[src/rtl/sata_rx_prim_dec_if.sv]
// ============================================================================
// sata_rx_prim_dec_if : PHY-side dword stream and decoded outputs of the
//                       SATA receive primitive decoder.  Rev 1.0
// ============================================================================
`default_nettype none

interface sata_rx_prim_dec_if #(
  parameter int C_STAT_W = 16
);
  logic                linkup;
  logic [31:0]         rxdata;
  logic                rxdatak;
  logic                stats_clr;
  logic                prim_valid;
  logic [4:0]          prim_code;
  logic                data_valid;
  logic [31:0]         data_out;
  logic                sof;
  logic                eof;
  logic                align_seen;
  logic                cont_err;
  logic                frame_err;
  logic [C_STAT_W-1:0] cnt_unknown;
  logic [C_STAT_W-1:0] cnt_cont_err;
  logic [C_STAT_W-1:0] cnt_frame_err;

  modport master (
    output linkup, rxdata, rxdatak, stats_clr,
    input  prim_valid, prim_code, data_valid, data_out, sof, eof,
           align_seen, cont_err, frame_err,
           cnt_unknown, cnt_cont_err, cnt_frame_err
  );

  modport slave (
    input  linkup, rxdata, rxdatak, stats_clr,
    output prim_valid, prim_code, data_valid, data_out, sof, eof,
           align_seen, cont_err, frame_err,
           cnt_unknown, cnt_cont_err, cnt_frame_err
  );
endinterface

`default_nettype wire

[src/rtl/sata_rx_prim_dec.sv]
// ============================================================================
// sata_rx_prim_dec : classifies received dwords, strips ALIGN, expands CONT,
//                    delimits SOF..EOF frames. Counters: SATA_RX_PRIM_STATS_EN.
// Rev 1.0
// ============================================================================
`default_nettype none

module sata_rx_prim_dec #(
  parameter int C_STAT_W = 16
) (
  input  wire                   phyclk,
  input  wire                   phyreset_n,
  sata_rx_prim_dec_if.slave     bus
);

  typedef enum logic [0:0] {
    ST_IDLE  = 1'b0,
    ST_FRAME = 1'b1
  } frame_st_e;

  localparam logic [4:0] P_NONE  = 5'd0;
  localparam logic [4:0] P_ALIGN = 5'd1;
  localparam logic [4:0] P_CONT  = 5'd2;
  localparam logic [4:0] P_EOF   = 5'd4;
  localparam logic [4:0] P_SOF   = 5'd15;
  localparam logic [4:0] P_SYNC  = 5'd16;
  localparam logic [4:0] P_UNK   = 5'd31;

  logic [4:0]  code_w;

  frame_st_e   st_q, st_d;
  logic        supp_q, supp_d;
  logic [1:0]  rep_q, rep_d;
  logic [4:0]  last_q, last_d;

  logic        pv_q, pv_d;
  logic [4:0]  pc_q, pc_d;
  logic        dv_q, dv_d;
  logic [31:0] dout_q, dout_d;
  logic        sof_q, sof_d;
  logic        eof_q, eof_d;
  logic        align_q, align_d;
  logic        cerr_q, cerr_d;
  logic        ferr_q, ferr_d;

  always_comb begin
    code_w = P_NONE;
    if (bus.rxdatak) begin
      case (bus.rxdata)
        32'h7B4A4ABC: code_w = 5'd1;
        32'h9999AA7C: code_w = 5'd2;
        32'h3636B57C: code_w = 5'd3;
        32'hD5D5B57C: code_w = 5'd4;
        32'hD5D5AA7C: code_w = 5'd5;
        32'h9595AA7C: code_w = 5'd6;
        32'h9595957C: code_w = 5'd7;
        32'hF5F5957C: code_w = 5'd8;
        32'h1717B57C: code_w = 5'd9;
        32'h7575957C: code_w = 5'd10;
        32'h5656B57C: code_w = 5'd11;
        32'h5555B57C: code_w = 5'd12;
        32'h3535B57C: code_w = 5'd13;
        32'h4A4A957C: code_w = 5'd14;
        32'h3737B57C: code_w = 5'd15;
        32'hB5B5957C: code_w = 5'd16;
        32'h5858B57C: code_w = 5'd17;
        32'h5757B57C: code_w = 5'd18;
        default:      code_w = P_UNK;
      endcase
    end
  end

  always_comb begin
    st_d    = st_q;
    supp_d  = supp_q;
    rep_d   = rep_q;
    last_d  = last_q;
    pv_d    = 1'b0;
    pc_d    = P_NONE;
    dv_d    = 1'b0;
    dout_d  = 32'd0;
    sof_d   = 1'b0;
    eof_d   = 1'b0;
    align_d = 1'b0;
    cerr_d  = 1'b0;
    ferr_d  = 1'b0;

    if (!bus.linkup) begin
      st_d   = ST_IDLE;
      supp_d = 1'b0;
      rep_d  = 2'd0;
      last_d = P_NONE;
    end else if (code_w == P_ALIGN) begin
      align_d = 1'b1;
    end else if (supp_q && (!bus.rxdatak || code_w == P_CONT)) begin
      // scrambled filler and further CONTs keep replaying the suppressed primitive
      pv_d = 1'b1;
      pc_d = last_q;
    end else begin
      supp_d = 1'b0;
      if (!bus.rxdatak) begin
        rep_d = 2'd0;
        if (st_q == ST_FRAME) begin
          dv_d   = 1'b1;
          dout_d = bus.rxdata;
        end else begin
          ferr_d = 1'b1;
        end
      end else if (code_w == P_CONT) begin
        pv_d = 1'b1;
        if (rep_q == 2'd2 && last_q != P_UNK) begin
          supp_d = 1'b1;
          pc_d   = last_q;
        end else begin
          pc_d   = P_CONT;
          cerr_d = 1'b1;
        end
      end else begin
        pv_d   = 1'b1;
        pc_d   = code_w;
        last_d = code_w;
        if (code_w == last_q && rep_q != 2'd0)
          rep_d = (rep_q == 2'd2) ? 2'd2 : rep_q + 2'd1;
        else
          rep_d = 2'd1;
        case (code_w)
          P_SOF: begin
            sof_d  = 1'b1;
            ferr_d = (st_q == ST_FRAME);
            st_d   = ST_FRAME;
          end
          P_EOF: begin
            if (st_q == ST_FRAME) begin
              eof_d = 1'b1;
              st_d  = ST_IDLE;
            end else begin
              ferr_d = 1'b1;
            end
          end
          P_SYNC:  st_d = ST_IDLE;
          default: ;
        endcase
      end
    end
  end

  always_ff @(posedge phyclk or negedge phyreset_n) begin
    if (!phyreset_n) begin
      st_q    <= ST_IDLE;
      supp_q  <= 1'b0;
      rep_q   <= 2'd0;
      last_q  <= P_NONE;
      pv_q    <= 1'b0;
      pc_q    <= P_NONE;
      dv_q    <= 1'b0;
      dout_q  <= 32'd0;
      sof_q   <= 1'b0;
      eof_q   <= 1'b0;
      align_q <= 1'b0;
      cerr_q  <= 1'b0;
      ferr_q  <= 1'b0;
    end else begin
      st_q    <= st_d;
      supp_q  <= supp_d;
      rep_q   <= rep_d;
      last_q  <= last_d;
      pv_q    <= pv_d;
      pc_q    <= pc_d;
      dv_q    <= dv_d;
      dout_q  <= dout_d;
      sof_q   <= sof_d;
      eof_q   <= eof_d;
      align_q <= align_d;
      cerr_q  <= cerr_d;
      ferr_q  <= ferr_d;
    end
  end

  assign bus.prim_valid = pv_q;
  assign bus.prim_code  = pc_q;
  assign bus.data_valid = dv_q;
  assign bus.data_out   = dout_q;
  assign bus.sof        = sof_q;
  assign bus.eof        = eof_q;
  assign bus.align_seen = align_q;
  assign bus.cont_err   = cerr_q;
  assign bus.frame_err  = ferr_q;

`ifdef SATA_RX_PRIM_STATS_EN
  localparam logic [C_STAT_W-1:0] C_STAT_ONE = C_STAT_W'(1);

  logic [C_STAT_W-1:0] cnt_unk_q, cnt_cerr_q, cnt_ferr_q;
  logic                unk_evt_w;

  assign unk_evt_w = pv_d && (pc_d == P_UNK);

  // counters advance in step with the pulse they count; clear has priority
  always_ff @(posedge phyclk or negedge phyreset_n) begin
    if (!phyreset_n) begin
      cnt_unk_q  <= '0;
      cnt_cerr_q <= '0;
      cnt_ferr_q <= '0;
    end else if (bus.stats_clr) begin
      cnt_unk_q  <= '0;
      cnt_cerr_q <= '0;
      cnt_ferr_q <= '0;
    end else begin
      if (unk_evt_w && !(&cnt_unk_q))
        cnt_unk_q <= cnt_unk_q + C_STAT_ONE;
      if (cerr_d && !(&cnt_cerr_q))
        cnt_cerr_q <= cnt_cerr_q + C_STAT_ONE;
      if (ferr_d && !(&cnt_ferr_q))
        cnt_ferr_q <= cnt_ferr_q + C_STAT_ONE;
    end
  end

  assign bus.cnt_unknown   = cnt_unk_q;
  assign bus.cnt_cont_err  = cnt_cerr_q;
  assign bus.cnt_frame_err = cnt_ferr_q;
`else
  assign bus.cnt_unknown   = '0;
  assign bus.cnt_cont_err  = '0;
  assign bus.cnt_frame_err = '0;
`endif

endmodule

`default_nettype wire
[src/flat_wrapper.sv]
// flat-port wrapper written by rule: the top's interface ports become plain ports
module sata_rx_prim_dec_flat 
#(
  parameter int C_STAT_W = 16
)
  (phyclk, phyreset_n, bus_linkup, bus_rxdata, bus_rxdatak, bus_stats_clr, bus_prim_valid, bus_prim_code, bus_data_valid, bus_data_out, bus_sof, bus_eof, bus_align_seen, bus_cont_err, bus_frame_err, bus_cnt_unknown, bus_cnt_cont_err, bus_cnt_frame_err);
  sata_rx_prim_dec_if #(.C_STAT_W(C_STAT_W)) bus_i ();
  input  wire phyclk;
  input  wire phyreset_n;
  input wire logic [$bits(bus_i.linkup)-1:0] bus_linkup;
  input wire logic [$bits(bus_i.rxdata)-1:0] bus_rxdata;
  input wire logic [$bits(bus_i.rxdatak)-1:0] bus_rxdatak;
  input wire logic [$bits(bus_i.stats_clr)-1:0] bus_stats_clr;
  output wire logic [$bits(bus_i.prim_valid)-1:0] bus_prim_valid;
  output wire logic [$bits(bus_i.prim_code)-1:0] bus_prim_code;
  output wire logic [$bits(bus_i.data_valid)-1:0] bus_data_valid;
  output wire logic [$bits(bus_i.data_out)-1:0] bus_data_out;
  output wire logic [$bits(bus_i.sof)-1:0] bus_sof;
  output wire logic [$bits(bus_i.eof)-1:0] bus_eof;
  output wire logic [$bits(bus_i.align_seen)-1:0] bus_align_seen;
  output wire logic [$bits(bus_i.cont_err)-1:0] bus_cont_err;
  output wire logic [$bits(bus_i.frame_err)-1:0] bus_frame_err;
  output wire logic [$bits(bus_i.cnt_unknown)-1:0] bus_cnt_unknown;
  output wire logic [$bits(bus_i.cnt_cont_err)-1:0] bus_cnt_cont_err;
  output wire logic [$bits(bus_i.cnt_frame_err)-1:0] bus_cnt_frame_err;
  assign bus_i.linkup = bus_linkup;
  assign bus_i.rxdata = bus_rxdata;
  assign bus_i.rxdatak = bus_rxdatak;
  assign bus_i.stats_clr = bus_stats_clr;
  assign bus_prim_valid = bus_i.prim_valid;
  assign bus_prim_code = bus_i.prim_code;
  assign bus_data_valid = bus_i.data_valid;
  assign bus_data_out = bus_i.data_out;
  assign bus_sof = bus_i.sof;
  assign bus_eof = bus_i.eof;
  assign bus_align_seen = bus_i.align_seen;
  assign bus_cont_err = bus_i.cont_err;
  assign bus_frame_err = bus_i.frame_err;
  assign bus_cnt_unknown = bus_i.cnt_unknown;
  assign bus_cnt_cont_err = bus_i.cnt_cont_err;
  assign bus_cnt_frame_err = bus_i.cnt_frame_err;
  sata_rx_prim_dec #(.C_STAT_W(C_STAT_W)) u_core (.phyclk(phyclk), .phyreset_n(phyreset_n), .bus(bus_i));
endmodule
[config.mk]
export PLATFORM = ihp-sg13g2
export DESIGN_NAME = sata_rx_prim_dec_flat
export DESIGN_NICKNAME = d
export VERILOG_FILES = /design/src/rtl/sata_rx_prim_dec_if.sv /design/src/rtl/sata_rx_prim_dec.sv /design/src/flat_wrapper.sv
export SDC_FILE = /design/constraint.sdc
export NUM_CORES = 1
export LEC_CHECK = 0
export ABC_CLOCK_PERIOD_IN_PS = 2900
export BUFFER_PORTS_ARGS = -buffer_cell sg13g2_buf_1
export CELL_PAD_IN_SITES_DETAIL_PLACEMENT = 0
export CELL_PAD_IN_SITES_GLOBAL_PLACEMENT = 1
export CORE_MARGIN = 35
export CORE_UTILIZATION = 42
export DETAILED_ROUTE_END_ITERATION = 16
export PLACE_DENSITY_LB_ADDON = 0.1
export RECOVER_POWER = 50
export SYNTH_ARGS = -nofsm -noshare
export SYNTH_HDL_FRONTEND = slang
export SYNTH_SLANG_ARGS = --single-unit
[constraint.sdc]
create_clock -name phyclk -period 2.9 [get_ports phyclk]
set_input_delay 0.145 -clock phyclk [delete_from_list [all_inputs] [get_ports phyclk]]
set_output_delay 0.145 -clock phyclk [all_outputs]
set_load 0.03 [all_outputs]
# Yosys cells after proc, flatten, opt, wreduce, memory -nomap -nowiden
# Cells that the tools add are included.
dict set report totals {
  output_inout_bits 92
  reg_bits 53
  in_bits 37
}
dict set report classes {
  muxes 73
  add_sub_neg 1
  n_eq_ne 32
  n_reduce_logical 11
}
# op count
set ops {}
lappend ops {{equality test 32 x 31 -> 1 bit, second input constant} 7}
lappend ops {{equality test 32 bit, second input constant} 7}
lappend ops {{two-way mux 32 bit} 5}
lappend ops {{equality test 32 x 30 -> 1 bit, second input constant} 3}
lappend ops {{one-hot mux 5 bit (18 select lines)} 1}
lappend ops {{two-way mux 5 bit} 12}
lappend ops {{two-way mux 1 bit} 46}
lappend ops {{equality test 32 x 29 -> 1 bit, second input constant} 1}
lappend ops {{two-way mux 2 bit} 7}
lappend ops {{!= test 2 bit, second input constant} 3}
lappend ops {{equality test 5 x 1 -> 1 bit, second input constant} 1}
lappend ops {{equality test 5 x 2 -> 1 bit, second input constant} 1}
lappend ops {{equality test 5 x 3 -> 1 bit, second input constant} 1}
lappend ops {{equality test 5 x 4 -> 1 bit, second input constant} 1}
lappend ops {{equality test 5 bit} 1}
lappend ops {{equality test 5 bit, second input constant} 1}
lappend ops {{!= test 5 bit, second input constant} 1}
lappend ops {{AND reduction 5 bit} 1}
lappend ops {{one-hot mux 1 bit (2 select lines)} 2}
lappend ops {{AND reduction 4 bit} 1}
lappend ops {{logical AND 1 bit} 3}
lappend ops {{!= test 3 x 2 -> 1 bit, second input constant} 1}
lappend ops {{!= test 3 bit, second input constant} 1}
lappend ops {{AND reduction 3 bit} 1}
lappend ops {{8 further kinds} 8}

# Depth between registers and ports, before layout
# Gate-level depths: netlist of run 1.
dict set report depth {
  depth_word 11
  mapped_depth 12
}

# Least setup slack after synthesis of run 1
# No wires, ideal clock.
dict set report synth_timing {
  path_type {in2reg}
  startpoint {input bus_rxdata[11]}
  endpoint {register u_core.rep_q[1]}
  arrival_ns 1.563
  path_slack_ns 1.220
  required_time_ns 2.783
  stages 10
  setup_ns 0.117
  cell_sequence {nand2b_2 > or2_2 > nor4_2 > nor2b_2 > a221oi_1 > and2_1 > xnor2_1 > nand4_1 > nor4_2 > a21o_1}
}
dict set report synth_between {
  elab_chain_cells 11
  elab_cells_between_ends 36
  cone_classes {eq/ne (24); mux (8); reduce/logical (4)}
}
# item line
set synth_rtl {}
lappend synth_rtl {{start, declared} flat_wrapper.sv:11} ;# input wire logic [$bits(bus_i.rxdata)-1:0] bus_rxdata;
lappend synth_rtl {{equality test 32 x 31 -> 1 bit (tied with other cells)} sata_rx_prim_dec.sv:49} ;# case (bus.rxdata)
lappend synth_rtl {{one-hot mux 5 bit (18 select lines) *} sata_rx_prim_dec.sv:49}
lappend synth_rtl {{two-way mux 5 bit *} sata_rx_prim_dec.sv:48} ;# if (bus.rxdatak) begin
lappend synth_rtl {{equality test 5 bit} sata_rx_prim_dec.sv:122} ;# if (code_w == last_q && rep_q != 2'd0)
lappend synth_rtl {{logical AND 1 bit} sata_rx_prim_dec.sv:122}
lappend synth_rtl {{two-way mux 2 bit} sata_rx_prim_dec.sv:122}
lappend synth_rtl {{two-way mux 2 bit} sata_rx_prim_dec.sv:109} ;# end else if (code_w == P_CONT) begin
lappend synth_rtl {{two-way mux 2 bit} sata_rx_prim_dec.sv:101} ;# if (!bus.rxdatak) begin
lappend synth_rtl {{two-way mux 2 bit} sata_rx_prim_dec.sv:95} ;# end else if (supp_q && (!bus.rxdatak || code_w == P_CONT)) begin
lappend synth_rtl {{two-way mux 2 bit} sata_rx_prim_dec.sv:93} ;# end else if (code_w == P_ALIGN) begin
lappend synth_rtl {{two-way mux 2 bit} sata_rx_prim_dec.sv:88} ;# if (!bus.linkup) begin
lappend synth_rtl {{end signal, assigned} sata_rx_prim_dec.sv:165} ;# rep_q <= rep_d;
lappend synth_rtl {{end, declared} sata_rx_prim_dec.sv:33} ;# logic [1:0] rep_q, rep_d;
# Every way passes the cells marked *; elsewhere a longest branch is shown, timed or not. The select of a mux whose other input is x is not followed.
# A chain may end at the register's enable or synchronous reset.

# Worst setup path after layout of run 1
dict set report layout_timing {
  startpoint {input bus_rxdata[19]}
  endpoint {register u_core.rep_q[1]}
}
# Same word-level chain as after synthesis.

==> out/qor.txt, run 1 <==
Mux cell area share after synthesis - 0.00589
Die height - 191 microns
Clock Pin Slew Worst Setup and Hold Paths - 0.06 ns
Max-fanout violation count - 0
Proportion of layout cells with a drive suffix above 1 - 0.0569
Initial antenna violation count - 0
Post-synth top cells - buf_1, dfrbpq_1, and2_1
Clock Path Buffers - 2
Wire length per cell - 31.3 microns
Setup violators final - 0
TritonCTS clock tree - done
Worst path bufs/invs - 2
CP Capture Type - flop
Cell count after synthesis - 426
DIE WIDTH - 191 microns
Rows - 31
Critical R2R Capture - u_core.bus.data_out[23]$_DFF_PN0_
Yosys reg bits - 53
Number of global-route vias before repair - 3329
Post-CTS Setup Repair Bufs - 0
Full die area - 0.0365 sq mm
First-pass GRT wire length - 24.2 mm
Initial Util - 0.435
Synthesis-to-layout area growth - 12.4%
Max-slew violations - 0
Cells along the critical path - buf_1, nand2b_2, buf_1, nor4_1, a22oi_1, o21ai_1, a221oi_1, and3_1, a21o_1, or2_2, a21oi_2, a21o_1
Reg2Reg Setup Slack - 1.50 ns
Largest net degree at the start of global routing - 9
Worst EP required - 3.02 ns
Metal4 Wirelength - 480 microns
Leakage power - 470 nW
ANT nets after route - 0
Maximum vdd drop - 0.00413 V
PnR worst setup slack - 0.955 ns
Total GRT Usage - 0.0599
I/O pin count - 129
Startpoint types - input port
Wire length on Metal2 - 7.10 mm
Routed Metal3 length - 8.89 mm
PD cells - 204 mW/mm^2
N_diodes - 0
CTS H-tree lvls - 3
Vias - 3177
Worst R2R Start - u_core.supp_q$_DFFE_PN0P_
TritonCTS buffer count - 9
Filler cells - 877
Top_reg_cell synth - dfrbpq_1
Starting DRT DRC Count - 149
Final min period - 1.95 ns
Synth top area share - 0.421
Slew margin rel. - 0.826
Root Driver - buf_4
XOR/XNOR share of the synthesized area - 0.00471
Top Metal Used - Metal4
Max incr delay on CP - 0.37 ns
Post-CTS Resized - 0
Synth top area cells - dfrbpq_1, and2_1, buf_1
Outcome - complete, no violations
GRT overflow - 0
Post-synth top area cell - dfrbpq_1
Area fraction in compound gates after synthesis - 0.107
Setup_tns - 0 ns
Clock latency on the worst-skew pair - 0.23 ns
Cell family with the largest share of critical-path delay - compound AO/OA/AOI/OAI gates
Yosys cell types - 37
Max FO, Critical Path - 8
Synth warn - 1
Clock Sinks - 53
# Max-Cap Violations - 0
Number of hold buffers added after cts - 0
Routed Wire Length - 16.5 mm
Critical Path Slowest Stage Cell - nor4_1
Final #Nets - 563
Hold EP - u_core.bus.data_out[3]$_DFF_PN0_
Worst R2R Path Depth - 6
Vias per std cell - 6.03
Clock Skews - 0.0114 ns
Worst path arrival time - 2.07 ns
Worst Setup Slack post-DPL - 0.735 ns
Max frequency - 514 MHz
Worst slew pin tran - 0.437 ns
Seq/Total Area, Yosys - 0.421
N_taps - 0
HP Start - bus_rxdata[3]
Drt pass-1 iters - 4
Gpl congestion - 0.542
DRC viols - 0
Hold Crit Class - input port to flop
Final Hold Fails - 0
Largest family of logic cells by synthesized area - simple AND/OR/NAND/NOR gates
RSZ-0062 raised after global routing - false
Worst Path Class, Setup - input port to flop
Period utilization - 0.671
Core Box Area - 0.0142 sq mm
Post-DP HPWL - 14.2 mm
Post-Syn Area per Cell - 14.5 sq um
Worst Hold Path Cells - 2
IO Port Bufs - 79
Synth Cell Area - 0.00617 sq mm
Simple-Gate Fraction of Synth Area - 0.381
placed cells by master (no fill, tap or decap), drive strengths merged:
cell | synthesis | layout
a21oi | 25 | 25
or4 | 7 | 7
mux2 | 2 | 2
nand4 | 18 | 18
and3 | 7 | 7
tielo | 1 | 48
a221oi | 8 | 8
a21o | 7 | 7
a22oi | 8 | 8
nor4 | 19 | 19
nand2b | 10 | 10
nand2 | 32 | 32
buf | 57 | 108
or2 | 15 | 15
inv | 8 | 11
nor2b | 12 | 12
o21ai | 15 | 15
and2 | 48 | 48
or3 | 2 | 2
and4 | 9 | 9
nand3 | 17 | 17
dfrbpq | 53 | 53
nor3 | 11 | 11
nor2 | 33 | 33
xnor2 | 2 | 2
area by class of cell:
| class | count | area [sq um] | share of cell area |
|---|---|---|---|
| repair buffers | 99 | 719 | 0.104 |
| inverters | 8 | 43.5 | 0.00628 |
| clock buffers | 9 | 131 | 0.0188 |
| tie cells | 48 | 348 | 0.0503 |
| flip-flops and latches | 53 | 2600 | 0.375 |
| clock inverters | 3 | 16.3 | 0.00236 |
| multi-input cells | 307 | 3080 | 0.444 |
how the worst max path moves through the flow:
stage | end | depth (start not counted) | slack [ns] | from
global placement | u_core.rep_q[1]$_DFFE_PN0P_ | 10 | 0.73 | bus_rxdata[29]
global route | u_core.rep_q[1]$_DFFE_PN0P_ | 10 | 0.83 | bus_rxdata[29]
CTS | u_core.rep_q[1]$_DFFE_PN0P_ | 10 | 1.01 | bus_rxdata[29]
detailed placement | u_core.rep_q[1]$_DFFE_PN0P_ | 10 | 0.73 | bus_rxdata[29]
floorplan | u_core.rep_q[1]$_DFFE_PN0P_ | 10 | 1.22 | bus_rxdata[11]
finish | u_core.rep_q[1]$_DFFE_PN0P_ | 12 | 0.95 | bus_rxdata[19]
cell families (layout without fill, tap and decap cells):
logic type,after synthesis,after routing
compound gates,63,63
xor+xnor,2,2
buf+inv,65,119
flops,53,53
mux,2,2
other cells,1,48
simple gates,240,240
registers in the layout, summed over array words and instances, names as in the netlist:
register	count
u_core.bus.cont_err	1
u_core.bus.align_seen	1
u_core.bus.prim_code	5
u_core.bus.data_out	32
u_core.st_q	1
u_core.bus.frame_err	1
u_core.bus.data_valid	1
u_core.bus.eof	1
u_core.rep_q	2
u_core.bus.sof	1
u_core.bus.prim_valid	1
u_core.last_q	5
u_core.supp_q	1
where the power goes:
| group | internal [W] | total [W] | switching (W) |
|---|---|---|---|
| clock | 0.000118 | 0.000274 | 0.000156 |
| sequential | 0.000993 | 0.000997 | 0.00000408 |
| combinational | 0.0000329 | 0.000144 | 0.000112 |
| total | 0.00114 | 0.00142 | 0.000271 |
stage by stage:
step	cells	cell area (sq um)	total power, W	hold WS [ns]	utilization
after floorplan	473	6510	0.00111	0.232	-
after global placement	515	6780	0.00115	0.286	0.479
after detailed placement	515	6780	0.00115	0.298	0.479
after CTS	527	6930	0.00142	0.0556	0.489
after global routing	527	6930	0.00147	0.0515	0.489
final	527	6930	0.00142	0.0751	0.489
routing by layer:
layer,up-vias,global-route usage
Metal5,-,0
Metal4,0,0
Metal3,66,0.115
Metal2,1457,0.125
Metal1,1654,-
(Power assumes the default switching activity.)
==> run 2, diff against run 1 <==
--- a/config.mk
+++ b/config.mk
@@ -5,12 +5,12 @@
 export SDC_FILE = /design/constraint.sdc
 export NUM_CORES = 1
 export LEC_CHECK = 0
-export ABC_CLOCK_PERIOD_IN_PS = 2900
+export ABC_CLOCK_PERIOD_IN_PS = 2009
 export BUFFER_PORTS_ARGS = -buffer_cell sg13g2_buf_1
 export CELL_PAD_IN_SITES_DETAIL_PLACEMENT = 0
 export CELL_PAD_IN_SITES_GLOBAL_PLACEMENT = 1
 export CORE_MARGIN = 35
-export CORE_UTILIZATION = 42
+export CORE_UTILIZATION = 39
 export DETAILED_ROUTE_END_ITERATION = 16
 export PLACE_DENSITY_LB_ADDON = 0.1
 export RECOVER_POWER = 50
==> constraint.sdc (replaced) <==
create_clock -name phyclk -period 2.01 [get_ports phyclk]
set_input_delay 0.1005 -clock phyclk [delete_from_list [all_inputs] [get_ports phyclk]]
set_output_delay 0.1005 -clock phyclk [all_outputs]
set_load 0.03 [all_outputs]
==> run 2 against run 1 <==
  * Final area grew 3.4%
  * First-iteration DRC count shrank 28%
  * Via count grew 4.3%
  * Sequential share of layout area shrank 1.2 points
  * Combinational power grew 50%
  * Critical path type unchanged
  * Critical endpoint unchanged
  * Largest power group unchanged
==> out/qor.txt, run 2 (synthesis results as in run 1) <==
Full die area - 0.0383 sq mm
Clock Sinks - 53
Final Hold Fails - 0
Clock Pin Slew Worst Setup and Hold Paths - 0.05 ns
Initial Util - 0.407
Drt pass-1 iters - 4
Worst R2R Start - u_core.supp_q$_DFFE_PN0P_
CTS H-tree lvls - 3
Max incr delay on CP - 0.24 ns
Initial antenna violation count - 0
RSZ-0062 raised after global routing - false
Gpl congestion - 0.565
Finished Core Util - 0.473
Clock Path Buffers - 2
Setup_tns - 0 ns
PnR worst setup slack - 0.332 ns
Post-DP HPWL - 14.9 mm
Outcome - complete, no violations
CP Capture Type - flop
I/O pin count - 129
Leakage power - 517 nW
Max-slew violations - 0
GRT overflow - 0
Max reg flops - 32
DRC viols - 0
Max FO, Critical Path - 7
Worst path bufs/invs - 2
Max frequency - 596 MHz
Period utilization - 0.835
Worst R2R Path Depth - 6
TritonCTS clock tree - done
DIE WIDTH - 196 microns
Maximum vdd drop - 0.00376 V
Slew margin rel. - 0.866
PD cells - 287 mW/mm^2
Worst Hold Path Cells - 2
Vias - 3314
Critical Path Most Common Cell - buf_1
First-pass GRT wire length - 25.8 mm
Startpoint types - input port
N_taps - 0
Proportion of layout cells with a drive suffix above 1 - 0.0556
Post-CTS Setup Repair Bufs - 0
Max-fanout violation count - 0
N_diodes - 0
Largest net degree at the start of global routing - 9
ANT nets after route - 0
Total GRT Usage - 0.0596
Hold EP - u_core.bus.data_out[2]$_DFF_PN0_
Critical R2R Capture - u_core.bus.data_out[20]$_DFF_PN0_
Worst EP required - 2.13 ns
TritonCTS buffer count - 9
Filler cells - 949
Worst slew pin tran - 0.336 ns
# Max-Cap Violations - 0
Cell family with the largest share of critical-path delay - simple AND/OR/NAND/NOR gates
Most common cell after layout, fill and taps aside - buf_1
Worst Setup Slack post-DPL - 0.0986 ns
HP Start - bus_rxdata[2]
Total power draw - 0.00206 W
Clock latency on the worst-skew pair - 0.23 ns
Synthesis-to-layout area growth - 16.2%
Die height - 196 microns
Vias per std cell - 5.94
Clock Skews - 0.00753 ns
Design area - 0.00717 sq mm
Rows - 32
Setup violators final - 0
Most frequent cells in the layout - buf_1, dfrbpq_1, and2_1, tielo, nor2_1
Number of global-route vias before repair - 3526
Hold Crit Class - input port to flop
Placed instance area - 0.00700 sq mm
Core Box Area - 0.0152 sq mm
Critical Path Slowest Stage Cell - nor4_1
Routed Wire Length - 17.3 mm
IO Port Bufs - 79
Final #Nets - 594
Worst path arrival time - 1.80 ns
Cells along the critical path - buf_1, or2_1, nor4_1, nand2_1, o21ai_1, buf_1, nor2b_1, or4_1, a21oi_1, nand2b_1, nor4_2, a21o_1
Reg2Reg Setup Slack - 0.67 ns
Final min period - 1.68 ns
Root Driver - buf_4
Wire length per cell - 31.1 microns
Starting DRT DRC Count - 107
Worst Path Class, Setup - input port to flop
-- run 2: cell types whose count changed in the layout (fill, tap and decap cells not counted) --
cell and delta:
buf_1 +29, buf_2 +1, dlygate4sd3_1 +1
-- run 2: worst max path at each step --
stage	slack, ns	start	cells past startpoint	endpoint
2_1_floorplan	0.37	bus_rxdata[11]	10	u_core.rep_q[1]$_DFFE_PN0P_
6_report	0.33	bus_rxdata[29]	12	u_core.rep_q[1]$_DFFE_PN0P_
5_1_grt	0.20	bus_rxdata[29]	11	u_core.bus.frame_err$_DFF_PN0_
4_1_cts	0.35	bus_rxdata[29]	12	u_core.rep_q[1]$_DFFE_PN0P_
3_5_place_dp	0.1	bus_rxdata[29]	12	u_core.rep_q[1]$_DFFE_PN0P_
3_3_place_gp	0.11	bus_rxdata[29]	11	u_core.rep_q[1]$_DFFE_PN0P_
-- run 2: metal layers --
layer	up-vias	part of all wire	track usage	routed length, microns
Metal1	1717	-	-	-
Metal2	1523	0.44	0.121	7640
Metal3	71	0.54	0.117	9310
Metal4	3	0.021	0.000670	370
Metal5	-	0.0012	0	20
-- run 2: final cells by class --
cell class	instances	area, sq um	area share
multi-input cells	307	3080	0.429
inverters	8	43.5	0.00608
tie cells	48	348	0.0486
flip-flops and latches	53	2600	0.362
clock buffers	9	131	0.0182
repair buffers	130	954	0.133
clock inverters	3	16.3	0.00228
-- run 2: worst reg2reg max path, stage by stage, from the launching register on --
cell,delay [ns]
dfrbpq_1,0.21
inv_1,0.10
nand2_1,0.09
nor3_1,0.29
buf_1,0.23
buf_1,0.19
and2_1,0.13
-- run 2: per-stage QoR --
step / hold WS [ns] / std cells
3_5_place_dp: 0.261 / 545
3_3_place_gp: 0.259 / 545
4_1_cts: 0.00819 / 557
6_report: 0.0335 / 558
2_1_floorplan: 0.187 / 473
5_1_grt: 0.00511 / 558
-- run 2: timing repair --
action	CTS	global route
resized for setup	0	0
hold buffers	0	1
hold endpoints to repair	0	1
-- run 2: report_power, final --
| group | total (W) | switching [W] | internal (W) |
|---|---|---|---|
| Combinational | 0.000216 | 0.000164 | 0.0000525 |
| Sequential | 0.00144 | 0.00000652 | 0.00143 |
| Clock | 0.000403 | 0.000233 | 0.000170 |
==> run 3, diff against run 2 <==
--- a/config.mk
+++ b/config.mk
@@ -5,7 +5,7 @@
 export SDC_FILE = /design/constraint.sdc
 export NUM_CORES = 1
 export LEC_CHECK = 0
-export ABC_CLOCK_PERIOD_IN_PS = 2009
+export ABC_CLOCK_PERIOD_IN_PS = 1700
 export BUFFER_PORTS_ARGS = -buffer_cell sg13g2_buf_1
 export CELL_PAD_IN_SITES_DETAIL_PLACEMENT = 0
 export CELL_PAD_IN_SITES_GLOBAL_PLACEMENT = 1
==> constraint.sdc (replaced) <==
create_clock -name phyclk -period 1.7 [get_ports phyclk]
set_input_delay 0.085 -clock phyclk [delete_from_list [all_inputs] [get_ports phyclk]]
set_output_delay 0.085 -clock phyclk [all_outputs]
set_load 0.03 [all_outputs]
==> run 3 against run 2 <==
  * Sequential share of layout area down 4.8 points
  * Critical path type unchanged
  * First-iteration DRC count up 91%
  * Clock power up 20%
  * Clock skew up 0.0035 ns
  * Sequential cell count unchanged
  * Setup slack worse by 0.26 ns
==> out/qor.txt, run 3 (synthesis results as in run 1) <==
Initial antenna violation count - 0
Rows - 32
P_sw - 0.000501 W
Worst slew pin tran - 0.287 ns
Full die area - 0.0383 sq mm
Clock Skews - 0.0111 ns
Design area - 0.00826 sq mm
Wire length per cell - 27.3 microns
Outcome - complete, no violations
Placed instance area - 0.00785 sq mm
Final min period - 1.63 ns
Clock power share - 0.194
DRC viols - 0
Number of hold buffers added after cts - 0
Worst R2R Start - u_core.supp_q$_DFFE_PN0P_
Setup_tns - 0 ns
Clock Path Buffers - 2
Proportion of layout cells with a drive suffix above 1 - 0.0964
Root Driver - buf_4
First-pass GRT wire length - 27.2 mm
Gpl congestion - 0.566
Max-slew violations - 0
Worst Path Class, Setup - input port to flop
Switching part of the total - 0.202
Initial Util - 0.407
N_taps - 0
PD cells - 301 mW/mm^2
I/O pin count - 129
# Max-Cap Violations - 0
TritonCTS clock tree - done
Hold Crit Class - input port to flop
Non-filler cells, final - 685
Setup violators final - 0
Final #Nets - 721
Largest net degree at the start of global routing - 9
Worst Setup SP - bus_rxdata[23]
Final hold slack - 0.0158 ns
Vias per std cell - 5.55
Slew margin rel. - 0.885
Filler cells - 924
Worst path arrival time - 1.75 ns
ANT nets after route - 0
Internal power - 0.00198 W
Most frequent cells in the layout - buf_1, dfrbpq_1, and2_1, tielo, nor2_1
DIE WIDTH - 196 microns
Placed Cells - 657
Number of global-route vias before repair - 3856
Core Box Area - 0.0152 sq mm
Vias - 3799
Max-fanout violation count - 0
Routed Wire Length - 18.7 mm
Drt pass-1 iters - 4
Die height - 196 microns
Comb power frac - 0.122
Total GRT Usage - 0.0626
Final Hold Fails - 0
Worst EP required - 1.82 ns
Clock Pin Slew Worst Setup and Hold Paths - 0.05 ns
Clock Sinks - 53
Startpoint types - input port
Max frequency - 613 MHz
Max FO, Critical Path - 5
CP Capture Type - flop
GRT overflow - 0
Leakage power - 454 nW
CTS H-tree lvls - 3
IO Port Bufs - 79
Maximum vdd drop - 0.00920 V
Synthesis-to-layout area growth - 33.9%
HP Start - bus_rxdata[6]
N_diodes - 0
Post-DP HPWL - 15.8 mm
Max reg flops - 32
Flop pwr share - 0.684
Period utilization - 0.960
Most common cell after layout, fill and taps aside - buf_1
Starting DRT DRC Count - 204
TritonCTS buffer count - 9
Clock latency on the worst-skew pair - 0.24 ns
[run 3: cell count changes in the layout (fill, tap and decap cells not counted), sizes merged]
cell / change
buf: +128
dlygate4sd3: -1
[run 3: layout make-up]
class / count / area, sq um / area share
tie cells: 48 / 348 / 0.0422
repair buffers: 257 / 1910 / 0.231
clock buffers: 9 / 131 / 0.0158
clock inverters: 3 / 16.3 / 0.00198
flip-flops and latches: 53 / 2600 / 0.315
multi-input cells: 307 / 3210 / 0.389
inverters: 8 / 43.5 / 0.00527
[run 3: timing repair]
item,in CTS,in global routing
setup buffers,0,16
endpoints found under the setup margin,0,13
resized for setup,0,26
[run 3: worst max-delay path, cell delays in order]
cell and delay [ns]:
buf_2 0.08, or2_1 0.17, or4_1 0.29, a221oi_1 0.20, a221oi_1 0.15, buf_1 0.13
o21ai_1 0.12, mux2_1 0.12, nand2b_1 0.08, nor4_2 0.19, a21o_1 0.14
[run 3: power groups by stage]
stage,logic (W),registers [W],clock network [W]
floorplan,0.000166,0.00173,0
global placement,0.000273,0.00173,0
detailed placement,0.000277,0.00173,0
CTS,0.000278,0.00170,0.000505
global route,0.000335,0.00170,0.000558
finish,0.000303,0.00170,0.000482
[run 3: metrics by stage]
stage / utilization / power (W) / setup slack [ns]
after detailed placement: 0.518 / 0.00200 / -0.166
after global routing: 0.545 / 0.00259 / -0.0294
after CTS: 0.528 / 0.00248 / 0.0866
after global placement: 0.518 / 0.00200 / -0.106
after floorplan: - / 0.00190 / 0.0799
final: 0.545 / 0.00249 / 0.0675
[run 3: worst paths after layout]
check	to	cells after the start	slack (ns)
max reg2reg	u_core.bus.data_out[23]$_DFF_PN0_	6	0.62
max	u_core.rep_q[1]$_DFFE_PN0P_	11	0.07
min in group asynchronous	u_core.bus.eof$_DFF_PN0_	1	0.17
min reg2reg	u_core.bus.frame_err$_DFF_PN0_	1	0.32
max in group asynchronous	u_core.bus.data_out[27]$_DFF_PN0_	3	1.01
min	u_core.bus.data_out[6]$_DFF_PN0_	2	0.02
[run 3: per-layer routing]
layer   up-vias  GRT usage  wire length (microns)
Metal3      108      0.122                   9880
Metal1     1974          -                      -
Metal2     1715      0.129                   8330
Metal5        -          0                      3
Metal4        2          0                    488
